===== src/rtl/hd_timing_gen.sv =====
// Beat timing generator: sequences one-hot W beats (B1/B2/B3) on the falling edge of T3,
// starting on a QD rising edge and halting on STOP, STEP_MODE or an accumulated stop request.
module hd_timing_gen (
    input  logic        T3,
    input  logic        CLR,
    input  logic        QD,
    input  logic        STEP_MODE,
    input  logic        SHORT,
    input  logic        LONG,
    input  logic        STOP,
    output logic [3:1]  W,
    output logic        RUN,
    output logic        HALTED,
    output logic        CYC_END,
    output logic [15:0] CYCLES
);

    typedef enum logic [2:0] {
        IDLE,
        B1,
        B2,
        B3,
        HALT
    } state_e;

    state_e      state_q, state_d;
    logic [3:1]  w_q, w_d;
    logic        halted_q, halted_d;
    logic [15:0] cycles_q, cycles_d;
    logic        stop_pend_q, stop_pend_d;
    logic        qd_q;
    logic        armed_q;
    logic        qd_rise;
    logic        in_beat;
    logic        terminal;

    // armed_q stays low for the first edge after reset so a QD already high at release
    // is absorbed into qd_q instead of being seen as a start edge.
    assign qd_rise = QD & ~qd_q & armed_q;
    assign in_beat = (state_q == B1) || (state_q == B2) || (state_q == B3);

    always_comb begin
        // NOTE: every variable gets a default first so no path leaves it unassigned (no latches).
        state_d     = state_q;
        stop_pend_d = stop_pend_q;
        cycles_d    = cycles_q;
        terminal    = 1'b0;

        unique case (state_q)
            IDLE, HALT: if (qd_rise) state_d = B1;
            B1: begin
                terminal = SHORT;
                if (!SHORT) state_d = B2;
            end
            B2: begin
                terminal = ~LONG;
                if (LONG) state_d = B3;
            end
            B3:      terminal = 1'b1;
            default: state_d = IDLE;
        endcase

        if (in_beat && STOP) stop_pend_d = 1'b1;

        if (terminal) begin
            cycles_d = cycles_q + 16'd1;
            state_d  = (stop_pend_q | STOP | STEP_MODE) ? HALT : B1;
        end

        // Every entry to B1 starts a fresh machine cycle with no stale stop request.
        if (state_d == B1) stop_pend_d = 1'b0;
    end

    always_comb begin
        w_d = 3'b000;
        unique case (state_d)
            B1:      w_d = 3'b001;
            B2:      w_d = 3'b010;
            B3:      w_d = 3'b100;
            default: w_d = 3'b000;
        endcase
        halted_d = (state_d == HALT);
    end

    always_ff @(negedge T3 or negedge CLR) begin
        if (!CLR) begin
            state_q     <= IDLE;
            w_q         <= 3'b000;
            halted_q    <= 1'b0;
            cycles_q    <= 16'd0;
            stop_pend_q <= 1'b0;
            qd_q        <= 1'b0;
            armed_q     <= 1'b0;
        end else begin
            // NOTE: non-blocking assignments so every register samples pre-edge values.
            state_q     <= state_d;
            w_q         <= w_d;
            halted_q    <= halted_d;
            cycles_q    <= cycles_d;
            stop_pend_q <= stop_pend_d;
            qd_q        <= QD;
            armed_q     <= 1'b1;
        end
    end

    assign W       = w_q;
    assign RUN     = |w_q;
    assign HALTED  = halted_q;
    assign CYC_END = terminal;
    assign CYCLES  = cycles_q;

endmodule

===== config.mk =====
export PLATFORM = asap7
export DESIGN_NAME = hd_timing_gen
export DESIGN_NICKNAME = d
export VERILOG_FILES = /design/src/rtl/hd_timing_gen.sv
export SDC_FILE = /design/constraint.sdc
export NUM_CORES = 1
export LEC_CHECK = 0
export BUFFER_PORTS_ARGS = -buffer_cell BUFx4_ASAP7_75t_R
export CAP_MARGIN = 40
export CORE_MARGIN = 0.75
export CORE_UTILIZATION = 58
export CORNER = TC
export DETAILED_ROUTE_END_ITERATION = 8
export PLACE_DENSITY = 0.85
export SLEW_MARGIN = 20
export SYNTH_ARGS = -nofsm -noshare
export SYNTH_HDL_FRONTEND = slang
export SYNTH_SLANG_ARGS = --single-unit

===== constraint.sdc =====
# times in ps, capacitances in fF
create_clock -name T3 -period 490 [get_ports T3]
set_input_delay 24.5 -clock T3 [delete_from_list [all_inputs] [get_ports T3]]
set_output_delay 24.5 -clock T3 [all_outputs]
set_load 3 [all_outputs]

# Word-level counts from Yosys, hierarchy flattened
# Index checks and enable logic that the tools add are counted.
# classes
addsub	1
eq_ne	8
muxes	10
bitwise_logic	6
reduce_logical	7
# op_table
cell	n
$add A16 B1 Y16 const B	1
$mux W3	5
$eq A3 B2 Y1 const B	4
$pmux W3 S4	1
$pmux W3 S3	1
$eq A3 B1 Y1 const B	2
$eq A3 B3 Y1 const B	2
$logic_not A3 Y1	1
$pmux W1 S3	1
$reduce_or A3 Y1	1
$and A1 B1 Y1	2
$logic_or A1 B1 Y1	2
$mux W1	2
$not A1 Y1	2
$or A1 B1 Y1	2
$reduce_bool A2 Y1	1
$reduce_or A2 Y1	1
$logic_and A1 B1 Y1	1
# totals
reg_bits	26
input_bits	7
wordCells	39

# Logic depth before layout (Yosys ltp)
# Gate-level depths: netlist (run 1).
# logic_depth
word_depth	8
ltp_mapped	6
mapped_depth_nobuf	5

==> results by stage, run 1 <==
Outcome:
- The run finished, with violations left.
- The final reports fail on negative setup slack.

Logic synthesis:
- The flip-flop and latch count after synthesis is 25.
- By area the synthesized netlist is led by DFFASRHQNx1_ASAP7_75t_R (54%), OR3x1_ASAP7_75t_R (7.5%), INVx1_ASAP7_75t_R (7.0%).
- For this run, the register share of the synthesized area comes to 53.81%.
- The primary flip-flop cell chosen by synthesis mapping is DFFASRHQNx1_ASAP7_75t_R.
- The average instance in the mapped netlist occupies ~0.16 sq um.
- The cell type with the largest total area after synthesis is DFFASRHQNx1_ASAP7_75t_R.
- For this run, the number of Yosys warnings is 1.
- Counting instances in the post-synthesis netlist gives the leading cell types as INVx1_ASAP7_75t_R (28), DFFASRHQNx1_ASAP7_75t_R (25), OR3x1_ASAP7_75t_R (15).
- Among all cell types in the netlist, the one instantiated most often is INVx1_ASAP7_75t_R.
- The synthesized design devotes to its leading area cell type 53.81% of total area.
- In the synthesized netlist the async set-or-reset flop fraction comes to 100.0%.
- The post-synth design cell area is approximately 18 sq um.
- Synthesis instantiated 24 different standard cells from the library.
- The cell count after synthesis is roughly 110.

Min path:
- For hold timing, the worst endpoint is stop_pend_q.
- The cell depth of the worst hold path is 1.
- The worst hold path belongs to the class flip-flop to flip-flop.
- The beginning of the worst hold path is stop_pend_q.

Floorplan:
- The initial standard-cell utilization of the core is between 50% and 60%.
- The die area is 49.14 sq um.
- In this run the horizontal extent of the chip is 7.010 microns.
- The floorplan die height is 7.010 microns.
- The core footprint is between 20 and 30 sq um.
- The floorplan has 20 rows.
- For this design the top-level I/O count stands at 29.

Setup path:
- The startpoint identified for the worst register-to-register timing path is HALTED.
- The critical path startpoint category is a flip-flop.
- The worst reg-to-reg path cell count is 5.
- The worst register-to-register path has a setup slack of ~220 ps.
- For the worst setup path, the data required time is approximately 470 ps.
- The worst setup path is captured at an output port.
- In this run the critical register-to-register path is captured at CYCLES[4].
- By startpoint and endpoint, the worst setup path is classified as flip-flop to output port.
- The worst stage delay on the critical path is 73 ps.
- Broken down by cell family, the worst path's largest delay share belongs to flip-flops.
- Data arrives at the worst endpoint at approximately 490 ps.
- The top fanout value on the critical path is 4.
- Among all stages on the critical path, the largest delay is contributed by DFFASRHQNx1_ASAP7_75t_R.
- Traced cell by cell, the critical path runs through INVx4, OR3x1, NAND2x1, BUFx6f.
- The critical path buffer and inverter count is 2.

GRT:
- Global routing used between 8 and 9% of the available tracks across all layers.
- The first global-routing pass estimated 530 microns of wire.
- The largest net degree at the start of global routing is 26.
- The via count of the first global-routing pass is between 1000 and 1500.
- The remaining global-route overflow is 0.

Detailed routing:
- The detail route stage leaves a number of antenna-violating nets equal to 0.
- In the routed layout, each cell is associated on average with a via count of between 5 and 6.
- For this block, the routed nets add up to approximately 300 microns of wire.
- The first detailed-routing pass ran for 2 iterations.
- In this run, the number of DRC markers left after iteration 0 of detailed routing was 26.
- After detailed routing, the average wire length per cell comes to 1.282 microns.
- In the routed design, unresolved DRC markers number 0.
- The total via count after detailed routing is between 1000 and 1500.

Timing:
- In the post-route analysis, the smallest setup slack over all paths is -21.62 ps.
- For the final routed database, the setup TNS stands at -21.62 ps.
- For the pin with the worst max-slew slack, the measured transition is about 77 ps.
- The final max-slew violation count is 0.
- In this run the tightest slew margin relative to its limit is 76.02%.
- The count of endpoints failing hold in the final timing report is 0.
- The count of final setup violators is 1.
- Setup repair after global routing could not meet its margin everywhere.
- The largest clock skew in the final design is 9.032 ps.

Clock network:
- Clock tree synthesis found a total of 25 sinks.
- The cell at the root of the clock tree is BUFx2_ASAP7_75t_R.
- In this run the number of H-tree levels came out at 1.
- The clock passes through at most 2 buffers.
- The clock transition time at the flip-flop clock pins of the worst setup and hold paths is 17 ps.
- The clock reaches the later pin of the worst-skew pair after about 70 ps.
- Buffers inserted during clock tree synthesis total 3.
- The number of hold buffers added after CTS is 0.
- The CTS tree is built.

Flow run:
- Across the run, the number of max-cap violations was 0.

Cells and area:
- The final cell count without fillers is ~230.
- The area used by sequential logic in the layout is between 9 and 10 sq um.
- Summing all multi-input logic gate instances after layout gives 6.546 sq um.
- Once layout is done, the placed cells without fillers occupy between 20 and 25 sq um.
- The number of nets at the end of the flow is 202.
- The fraction of final layout cells with drive strength greater than 1 is approximately 27%.
- The count of inserted antenna diode cells is 0.
- Fill cells in the final layout number around 140.
- The synthesis-to-finish area growth is 36.75%.

Placement:
- The half-perimeter wire length after detailed placement is 221.5 microns.
- After detailed placement, the total cell area comes to between 20 and 25 sq um.
- The post-placement setup slack is 14.43 ps.
- Including well taps, the total number of placed cells is about 200.
- Routability-driven placement finished with a final weighted congestion of 0.4858.
- The count of buffers from port buffering is 28.

Power:
- Across the VDD grid, the largest voltage drop is 6.198 mV.
- The power per cell area is 11610 nW/um^2.
- The static power due to leakage is 18.52 nW.
==> kinds of logic (layout without fill, tap and decap cells) <==
logic type	after synthesis	count (layout)	synth area share, %
AO/OA/AOI/OAI	7	7	5.050
XOR/XNOR	14	14	13.33
buffers and inverters	31	87	8.775
flip-flops	25	25	53.81
other	1	26	0.2483
AND/OR/NAND/NOR	35	35	18.79
==> what timing repair did <==
action                                  in CTS  in global routing
hold endpoints to repair                     0                  0
pin swaps                                    1                  1
setup buffers                                1                  1
gates resized for setup                      2                  0
endpoints found under the setup margin       1                  1
==> area by class of cell <==
type	instances	share of cell area [%]
flip-flops and latches	25	39.35
multi-input cells	56	27.18
repair buffers	30	12.77
inverters	28	5.266
clock inverters	26	4.964
well taps	40	4.843
tie cells	26	4.722
clock buffers	3	0.9080
==> power breakdown <==
group / internal, mW / switching (mW)
combinational: 0.0637 / 0.0597
clock: 0.0169 / 0.0369
sequential: 0.0831 / 0.0193
==> layer usage <==
| layer | vias to the layer above | wire (microns) | GRT usage, % |
|---|---|---|---|
| M1 | 478 | - | - |
| M2 | 661 | 85 | 14.83 |
| M3 | 91 | 163 | 17.13 |
| M4 | 24 | 34 | 3.817 |
| M5 | 0 | 16 | 5.443 |
| M6 | 0 | 0 | 0 |
| M7 | - | 0 | 0 |
==> registers in the layout, summed over array words and instances, names as in the netlist <==
register     count
state_q          2
CYCLES          16
armed_q          1
HALTED           1
W                3
stop_pend_q      1
qd_q             1
==> worst max-delay path by stage <==
stage | depth (start not counted) | startpoint | slack, ps | to
after global routing | 4 | HALTED | -33 | CYC_END
after floorplan | 5 | LONG | 55 | CYCLES[6]
after global placement | 5 | LONG | 19 | CYCLES[4]
after CTS | 4 | HALTED | -25 | CYC_END
final | 4 | HALTED | -22 | CYC_END
after detailed placement | 5 | LONG | 14 | CYCLES[4]
==> layout by cell type, fill, tap and decap left out, types with 2 or more instances in the layout <==
master / synthesis / final
XNOR2x1_ASAP7_75t_R: 7 / 7
OAI21x1_ASAP7_75t_R: 2 / 2
OR4x1_ASAP7_75t_R: 6 / 6
XNOR2x2_ASAP7_75t_R: 7 / 7
DFFASRHQNx1_ASAP7_75t_R: 25 / 25
BUFx4_ASAP7_75t_R: 0 / 27
OR3x1_ASAP7_75t_R: 15 / 15
OR2x2_ASAP7_75t_R: 3 / 3
TIEHIx1_ASAP7_75t_R: 1 / 26
INVx1_ASAP7_75t_R: 28 / 52
AND2x2_ASAP7_75t_R: 3 / 3
BUFx3_ASAP7_75t_R: 1 / 2
BUFx2_ASAP7_75t_R: 0 / 3
AND3x1_ASAP7_75t_R: 2 / 2
AND4x1_ASAP7_75t_R: 2 / 2
==> metrics by stage <==
| step | total power, mW | util [%] | hold slack (ps) |
|---|---|---|---|
| after floorplan | 0.1976 | - | 59.18 |
| after global placement | 0.2330 | 76.39 | 60.71 |
| after detailed placement | 0.2360 | 76.39 | 62.24 |
| after CTS | 0.2795 | 81.49 | 61.59 |
| after global routing | 0.2931 | 81.78 | 63.48 |
| final | 0.2796 | 81.78 | 61.52 |
==> worst register-to-register path, stage by stage, from the launching register on <==
cell and delay, ps:
DFFASRHQNx1_ASAP7_75t_R 73, INVx4_ASAP7_75t_R 14, OR3x1_ASAP7_75t_R 36, AO21x2_ASAP7_75t_R 47, OR4x2_ASAP7_75t_R 55, XNOR2x2_ASAP7_75t_R 30
No activity file was read; power rests on OpenSTA's default activity.
==> run 2, diff against run 1 <==
--- a/config.mk
+++ b/config.mk
@@ -6,11 +6,11 @@
 export NUM_CORES = 1
 export LEC_CHECK = 0
 export BUFFER_PORTS_ARGS = -buffer_cell BUFx4_ASAP7_75t_R
-export CAP_MARGIN = 40
 export CORE_MARGIN = 0.75
 export CORE_UTILIZATION = 58
 export CORNER = TC
 export DETAILED_ROUTE_END_ITERATION = 8
+export MAX_ROUTING_LAYER = M5
 export PLACE_DENSITY = 0.85
 export SLEW_MARGIN = 20
 export SYNTH_ARGS = -nofsm -noshare
==> run 2 against run 1 <==
The run still ends with negative setup slack unresolved. Clock-buffer cell count is the same. Clock power shrank 2%. Power grew 1.2%. Global-route usage grew 3.2 points. Die area is the same. Final cell count grew 0.85%. Sequential cell count is the same. Critical path depth is the same. First-iteration DRC count grew 15%. Combinational power grew 4%. Via count grew 3.6%. Hold slack gained 0.77 ps. Critical path type unchanged. Critical endpoint unchanged. Largest cell class unchanged. Highest routed layer unchanged.
==> results by stage, run 2 (synthesized netlist as in run 1, its figures left out) <==
Clock network:
- The maximum number of buffers from clock root to sink came to 2 (unchanged).
- The CTS H-tree depth is 1 (unchanged).
- The total clock buffers created by CTS is 3 (unchanged).
- The worst-skew pair later-pin latency came to 71 ps (about the same).
- The cell at the root of the clock tree is BUFx2_ASAP7_75t_R.
- The number of sinks driven by the clock tree is 25 (unchanged).
- The clock transition time at the flip-flop clock pins of the worst setup and hold paths is 20 ps (+3 ps).
- TritonCTS built the clock tree.
- The number of hold buffers added after CTS is 0 (unchanged).

Setup path:
- The classification of the worst setup path is flip-flop to output port.
- The arrival time at the worst endpoint is 483 ps (-4 ps).
- The nature of the critical path endpoint is an output port.
- The top fanout value on the critical path was 4 (unchanged).
- The critical path startpoint category is a flip-flop.
- The startpoint of the most critical register-to-register path is HALTED.
- The startpoint of the most critical setup path is HALTED.
- The critical path required time is 466 ps (about the same).

Outcome:
- The flow ran to the end, but the final reports show violations.
- The final reports fail on negative setup slack.

Floorplan:
- The core footprint came to 29.45 sq um (unchanged).
- The total number of placement rows is 20 (unchanged).
- The initial standard-cell utilization of the core came to 59.80% (unchanged).
- The floorplan die height is 7.010 microns (unchanged).
- The I/O pin total is 29 (unchanged).
- The die area is 49.14 sq um (unchanged).
- The die outline width is 7.010 microns (unchanged).

Timing:
- The worst slew slack as a fraction of its limit is 76.16% (+0.14 points).
- The count of final setup violators is 1 (unchanged).
- Setup repair after global routing could not meet its margin everywhere.
- The count of endpoints failing hold in the final timing report came to 0 (unchanged).
- The largest clock skew in the final design came to 10.57 ps (+1.537 ps).
- The actual transition at the worst max-transition pin is 76.27 ps (-0.4574 ps).
- The final setup slack of the worst path came to -17.37 ps (+4.249 ps).
- The final max-slew violation count is 0 (unchanged).

Cells and area:
- The count of inserted antenna diode cells is 0 (unchanged).
- The number of nets at the end of the flow is 204 (+0.99%).
- The final standard cell utilization of the core is 82.48% (+0.69 points).
- In the layout the commonest cells are INVx1_ASAP7_75t_R (52), BUFx4_ASAP7_75t_R (27), TIEHIx1_ASAP7_75t_R (26).
- The number of flip-flops in the largest register is 16 (unchanged).
- The area growth from synthesis to layout is 37.91%.
- The final cell count without fillers was 236 (+0.85%).
- The fraction of final layout cells with drive strength greater than 1 was 28.06% (+1.3 points).
- The most common cell after layout, fill and taps aside is INVx1_ASAP7_75t_R.

Flow run:
- The total of max-cap violations was 0 (unchanged).

Placement:
- The half-perimeter wire length after detailed placement is 213.2 microns (-3.7%).
- The placed cell count is 204 (unchanged).
- The post-placement setup slack was 16.71 ps (+2.279 ps).
- The count of buffers from port buffering came to 28 (unchanged).
- The final weighted congestion in routability-driven placement came to 0.5315 (+9.4%).

GRT:
- The total track usage is 11.51% (+3.2 points).
- The remaining global-route overflow is 0 (unchanged).
- The wire length of the first global-routing pass is 562 microns (+6.0%).
- The largest net degree at the start of global routing is 26 (unchanged).
- The via count of the first global-routing pass is 1319 (-0.90%).

Min path:
- The type of the tightest min-delay check is flip-flop to flip-flop.
- The beginning of the worst hold path is stop_pend_q.

Detailed routing:
- The average routed wire per standard cell is 1.326 microns (+3.4%).
- The via-per-instance ratio is 5.504 (+2.7%).
- The number of optimization iterations in the first detailed-route pass is 3 (+1).
- The number of remaining DRC errors is 0 (unchanged).
- The total via count after detailed routing was 1299 (+3.6%).
- The detailed-route wire length is 313 microns (+4.3%).
- The final antenna-violating net count is 0 (unchanged).
- The number of DRC markers after the initial detailed-route iteration is 30 (+15%).

Power:
- The register share of total power is 36.0% (-0.6 points).
- The proportion of power drawn by the clock network is 18.6% (-0.6 points).
- The power per cell area was 11640 nW/um^2 (+0.30%).
- The peak supply drop is 6.521 mV (+5.2%).
- The static power due to leakage is 18.84 nW (+1.8%).
- The fraction of power consumed by combinational cells came to 45.4% (+1.3 points).
- The internal portion of total power is 166.1 uW (+1.5%).
- The net load switching power is 116.7 uW (+0.69%).
- The proportion of total power due to net switching is 41.26% (-0.19 points).
-- run 2: cell types whose count changed in the layout (fill, tap and decap cells not counted) --
| cell | delta |
|---|---|
| BUFx3_ASAP7_75t_R | +2 |
| INVx3_ASAP7_75t_R | +1 |
| INVx5_ASAP7_75t_R | -1 |
| NAND2x1_ASAP7_75t_R | -1 |
| NAND2x2_ASAP7_75t_R | +1 |
-- run 2: power by group through the flow --
| stage | clock network [mW] | registers, mW | logic, mW |
|---|---|---|---|
| after detailed placement | 0.0121 | 0.103 | 0.120 |
| after floorplan | 0.0121 | 0.101 | 0.0846 |
| after CTS | 0.0517 | 0.102 | 0.125 |
| after global placement | 0.0121 | 0.103 | 0.118 |
| after global routing | 0.0578 | 0.104 | 0.135 |
| final | 0.0525 | 0.102 | 0.128 |
-- run 2: repair_timing --
item	in CTS	in global routing
hold endpoints to repair	0	0
resized for setup	2	1
setup endpoints to repair	1	1
setup buffers	2	2
pin swaps	1	1
-- run 2: path summary, 6_finish.rpt --
check                              end  depth (start not counted)  slack (ps)
max                            CYC_END                          4         -17
min in group asynchronous       HALTED                          1         207
max in group asynchronous   state_q[0]                          1         255
min                        stop_pend_q                          1          62
min reg2reg                stop_pend_q                          1          62
max reg2reg                  CYCLES[4]                          5         211
-- run 2: layout make-up --
class	instances	area, sq um
fill	128	5.161
multi-input combinational	56	6.605
sequential	25	9.477
inverter	28	1.268
clock inverter	26	1.166
tap	40	1.166
timing repair buffer	32	3.251
tie	26	1.137
clock buffer	3	0.2187
-- run 2: metrics by stage --
stage	TNS [ps]	power, mW	cell area (sq um)	hold slack, ps
after CTS	-17.32	0.2786	24.06	60.96
after detailed placement	0	0.2358	22.50	61.64
after global placement	0	0.2330	22.50	60.71
after global routing	-23.55	0.2965	24.29	65.01
after floorplan	0	0.1976	18.71	59.18
final	-17.37	0.2829	24.29	62.29
-- run 2: critical path: stages (launching register included) --
cell and delay, ps:
DFFASRHQNx1_ASAP7_75t_R 72, INVx4_ASAP7_75t_R 13, OR3x1_ASAP7_75t_R 39, NAND2x2_ASAP7_75t_R 21
BUFx6f_ASAP7_75t_R 21
-- run 2: layer usage --
layer	track usage, %	wire [microns]	vias up
M4	3.986	34	30
M7	-	0	-
M1	-	-	482
M3	17.39	162	105
M5	4.126	15	0
M6	-	0	0
M2	18.10	100	682
==> run 3, diff against run 2 <==
--- a/config.mk
+++ b/config.mk
@@ -7,11 +7,12 @@
 export LEC_CHECK = 0
 export BUFFER_PORTS_ARGS = -buffer_cell BUFx4_ASAP7_75t_R
 export CORE_MARGIN = 0.75
-export CORE_UTILIZATION = 58
+export CORE_UTILIZATION = 54
 export CORNER = TC
 export DETAILED_ROUTE_END_ITERATION = 8
+export GPL_TIMING_DRIVEN = 0
 export MAX_ROUTING_LAYER = M5
-export PLACE_DENSITY = 0.85
+export PLACE_DENSITY = 0.8
 export SLEW_MARGIN = 20
 export SYNTH_ARGS = -nofsm -noshare
 export SYNTH_HDL_FRONTEND = slang
==> constraint.sdc (replaced) <==
# times in ps, capacitances in fF
create_clock -name T3 -period 516 [get_ports T3]
set_input_delay 25.8 -clock T3 [delete_from_list [all_inputs] [get_ports T3]]
set_output_delay 25.8 -clock T3 [all_outputs]
set_load 3 [all_outputs]
==> run 3 against run 2 <==
The run still ends with negative setup slack unresolved. Sequential share of layout area fell by 0.33 points. Largest cell class unchanged. Final area is 0.84% higher. Sequential cell count is the same. Sequential power down 5%. Routed wire length fell by 7.3%.
==> results by stage, run 3 (synthesized netlist as in run 1, its figures left out) <==
Outcome:
- The run finished, with violations left.
- The checks that failed: negative setup slack.

Clock network:
- The clock transition time at the flip-flop clock pins of the worst setup and hold paths is 16 ps (-4 ps).
- The total clock buffers created by CTS is 3 (unchanged).
- The number of hold buffers added after CTS was 0 (unchanged).
- The maximum number of buffers from clock root to sink is 2 (unchanged).
- The CTS H-tree depth came to 1 (unchanged).
- The cell at the root of the clock tree is BUFx2_ASAP7_75t_R.
- The number of sinks driven by the clock tree is 25 (unchanged).
- The worst-skew pair later-pin latency is 71 ps (about the same).
- The CTS tree is built.

Floorplan:
- The initial standard-cell utilization of the core came to 57.52% (-2.3 points).
- The total number of placement rows is 20 (unchanged).
- The die area is 52.00 sq um (+5.8%).
- The die outline width is 7.211 microns (+2.9%).
- The floorplan die height is 7.211 microns (+2.9%).
- The core footprint came to 30.62 sq um (+4.0%).
- The I/O pin total came to 29 (unchanged).

Detailed routing:
- The detailed-route wire length was 290 microns (-7.3%).
- The number of remaining DRC errors was 0 (unchanged).
- The number of optimization iterations in the first detailed-route pass is 2 (-1).
- The number of DRC markers after the initial detailed-route iteration was 16 (-47%).
- The via-per-instance ratio is 5.248 (-4.7%).
- The final antenna-violating net count is 0 (unchanged).
- The average routed wire per standard cell came to 1.218 microns (-8.1%).
- The total via count after detailed routing is 1249 (-3.8%).

Power:
- The power per cell area came to 11020 nW/um^2 (-5.4%).
- The peak supply drop was 7.076 mV (+8.5%).
- The total power is 269.9 uW (-4.6%).
- The static power due to leakage is 19.38 nW (+2.8%).

Timing:
- The final max-slew violation count came to 0 (unchanged).
- The final setup slack of the worst path is -3.932 ps (+13.44 ps).
- The count of endpoints failing hold in the final timing report is 0 (unchanged).
- The tightest hold margin is 60.67 ps (-1.626 ps).
- The actual transition at the worst max-transition pin is 59.36 ps (-16.91 ps).
- The largest clock skew in the final design is 9.475 ps (-1.094 ps).
- The worst slew slack as a fraction of its limit was 81.45% (+5.3 points).
- The count of final setup violators is 1 (unchanged).
- Setup repair after global routing could not meet its margin everywhere.
- The accumulated negative setup slack is -3.932 ps (+13.44 ps).

Setup path:
- The critical path required time came to 490 ps (+25 ps).
- The critical path buffer and inverter count is 2 (unchanged).
- The worst setup path is launched from a flip-flop.
- Among cell families on the critical path, the largest total delay comes from flip-flops.
- The slowest stage of the critical path belongs to the cell DFFASRHQNx1_ASAP7_75t_R.
- The top fanout value on the critical path came to 4 (unchanged).
- The arrival time at the worst endpoint was 494 ps (+11 ps).
- STA classifies the critical path endpoint as an output port.
- The signal on the critical path passes through INVx4, OR3x1, NAND2x1, BUFx6f.
- The classification of the worst setup path is flip-flop to output port.
- The worst stage delay on the critical path was 69 ps (-2 ps).

GRT:
- The total track usage is 9.815% (-1.7 points).
- The via count of the first global-routing pass was 1301 (-1.4%).
- The largest net degree at the start of global routing is 26 (unchanged).
- The wire length of the first global-routing pass is 503 microns (-10%).
- The remaining global-route overflow is 0 (unchanged).

Cells and area:
- In the layout the commonest cells are INVx1_ASAP7_75t_R (52), BUFx4_ASAP7_75t_R (27), TIEHIx1_ASAP7_75t_R (26).
- The final standard cell utilization of the core is 80.00% (-2.5 points).
- The synthesis-to-finish area growth is 39.07%.
- The number of flip-flops in the largest register was 16 (unchanged).
- The summed area of non-filler cells in the final layout is 24.49 sq um (+0.84%).
- The count of inserted antenna diode cells was 0 (unchanged).
- Leaving out fill and tap cells, the most frequent cell in the layout is INVx1_ASAP7_75t_R.
- The number of filler instances in the final layout is 157 (+23%).
- The final cell count without fillers is 238 (+0.85%).
- The number of nets at the end of the flow is 206 (+0.98%).
- The fraction of final layout cells with drive strength greater than 1 is 28.28% (+0.22 points).

Min path:
- In this run the worst hold path is classified as flip-flop to flip-flop.

Placement:
- The post-placement setup slack is 34.95 ps (+18.24 ps).
- The placed cell count is 206 (+0.98%).
- The final weighted congestion in routability-driven placement is 0.5482 (+3.1%).
- The count of buffers from port buffering is 28 (unchanged).
- The half-perimeter wire length after detailed placement is 209.8 microns (-1.6%).
- The post-detailed-placement cell area is 22.73 sq um (+1.0%).

Flow run:
- The total of max-cap violations was 0 (unchanged).
[run 3: per-layer routing]
layer | part of all wire, % | routed length, microns | GRT usage [%]
M2 | 31 | 91 | 14.56
M3 | 52 | 150 | 15.07
M4 | 12 | 35 | 3.960
M5 | 4.1 | 12 | 3.584
M6 | 0 | 0 | -
M7 | 0 | 0 | -
[run 3: final cells by class]
| type | count | area [sq um] | share of cell area [%] |
|---|---|---|---|
| multi-input combinational | 56 | 6.546 | 26.73 |
| clock buffer | 3 | 0.2187 | 0.8929 |
| timing repair buffer | 32 | 3.251 | 13.27 |
| sequential | 25 | 9.477 | 38.69 |
| buffer | 2 | 0.2333 | 0.9524 |
| clock inverter | 26 | 1.196 | 4.881 |
| tap | 40 | 1.166 | 4.762 |
| tie | 26 | 1.137 | 4.643 |
| inverter | 28 | 1.268 | 5.179 |
[run 3: final timing paths]
check                       startpoint     endpoint  slack [ps]  depth (start not counted)
setup / recovery                HALTED      CYC_END          -4                          4
hold / removal             stop_pend_q  stop_pend_q          61                          1
setup reg to reg             CYCLES[5]   CYCLES[15]         244                          5
hold reg to reg            stop_pend_q  stop_pend_q          61                          1
max in group asynchronous          CLR         W[3]         270                          1
min in group asynchronous          CLR    CYCLES[2]         219                          1
[run 3: what timing repair did]
item / 4_1_cts / 5_1_grt
endpoints found under the hold margin: 0 / 0
pin swaps: 1 / 1
setup buffers: 3 / 1
setup endpoints to repair: 1 / 1
resized for setup: 2 / 0
[run 3: power by group]
group / internal, mW / switching (mW)
Combinational: 0.0645 / 0.0578
Clock: 0.0160 / 0.0352
Sequential: 0.0789 / 0.0175
Total: 0.159 / 0.110
[run 3: worst reg2reg max path: stages (launching register included)]
cell                     delay [ps]
DFFASRHQNx1_ASAP7_75t_R          81
OR4x1_ASAP7_75t_R                48
OR2x2_ASAP7_75t_R                33
OR4x1_ASAP7_75t_R                39
OR3x1_ASAP7_75t_R                34
XNOR2x1_ASAP7_75t_R              14
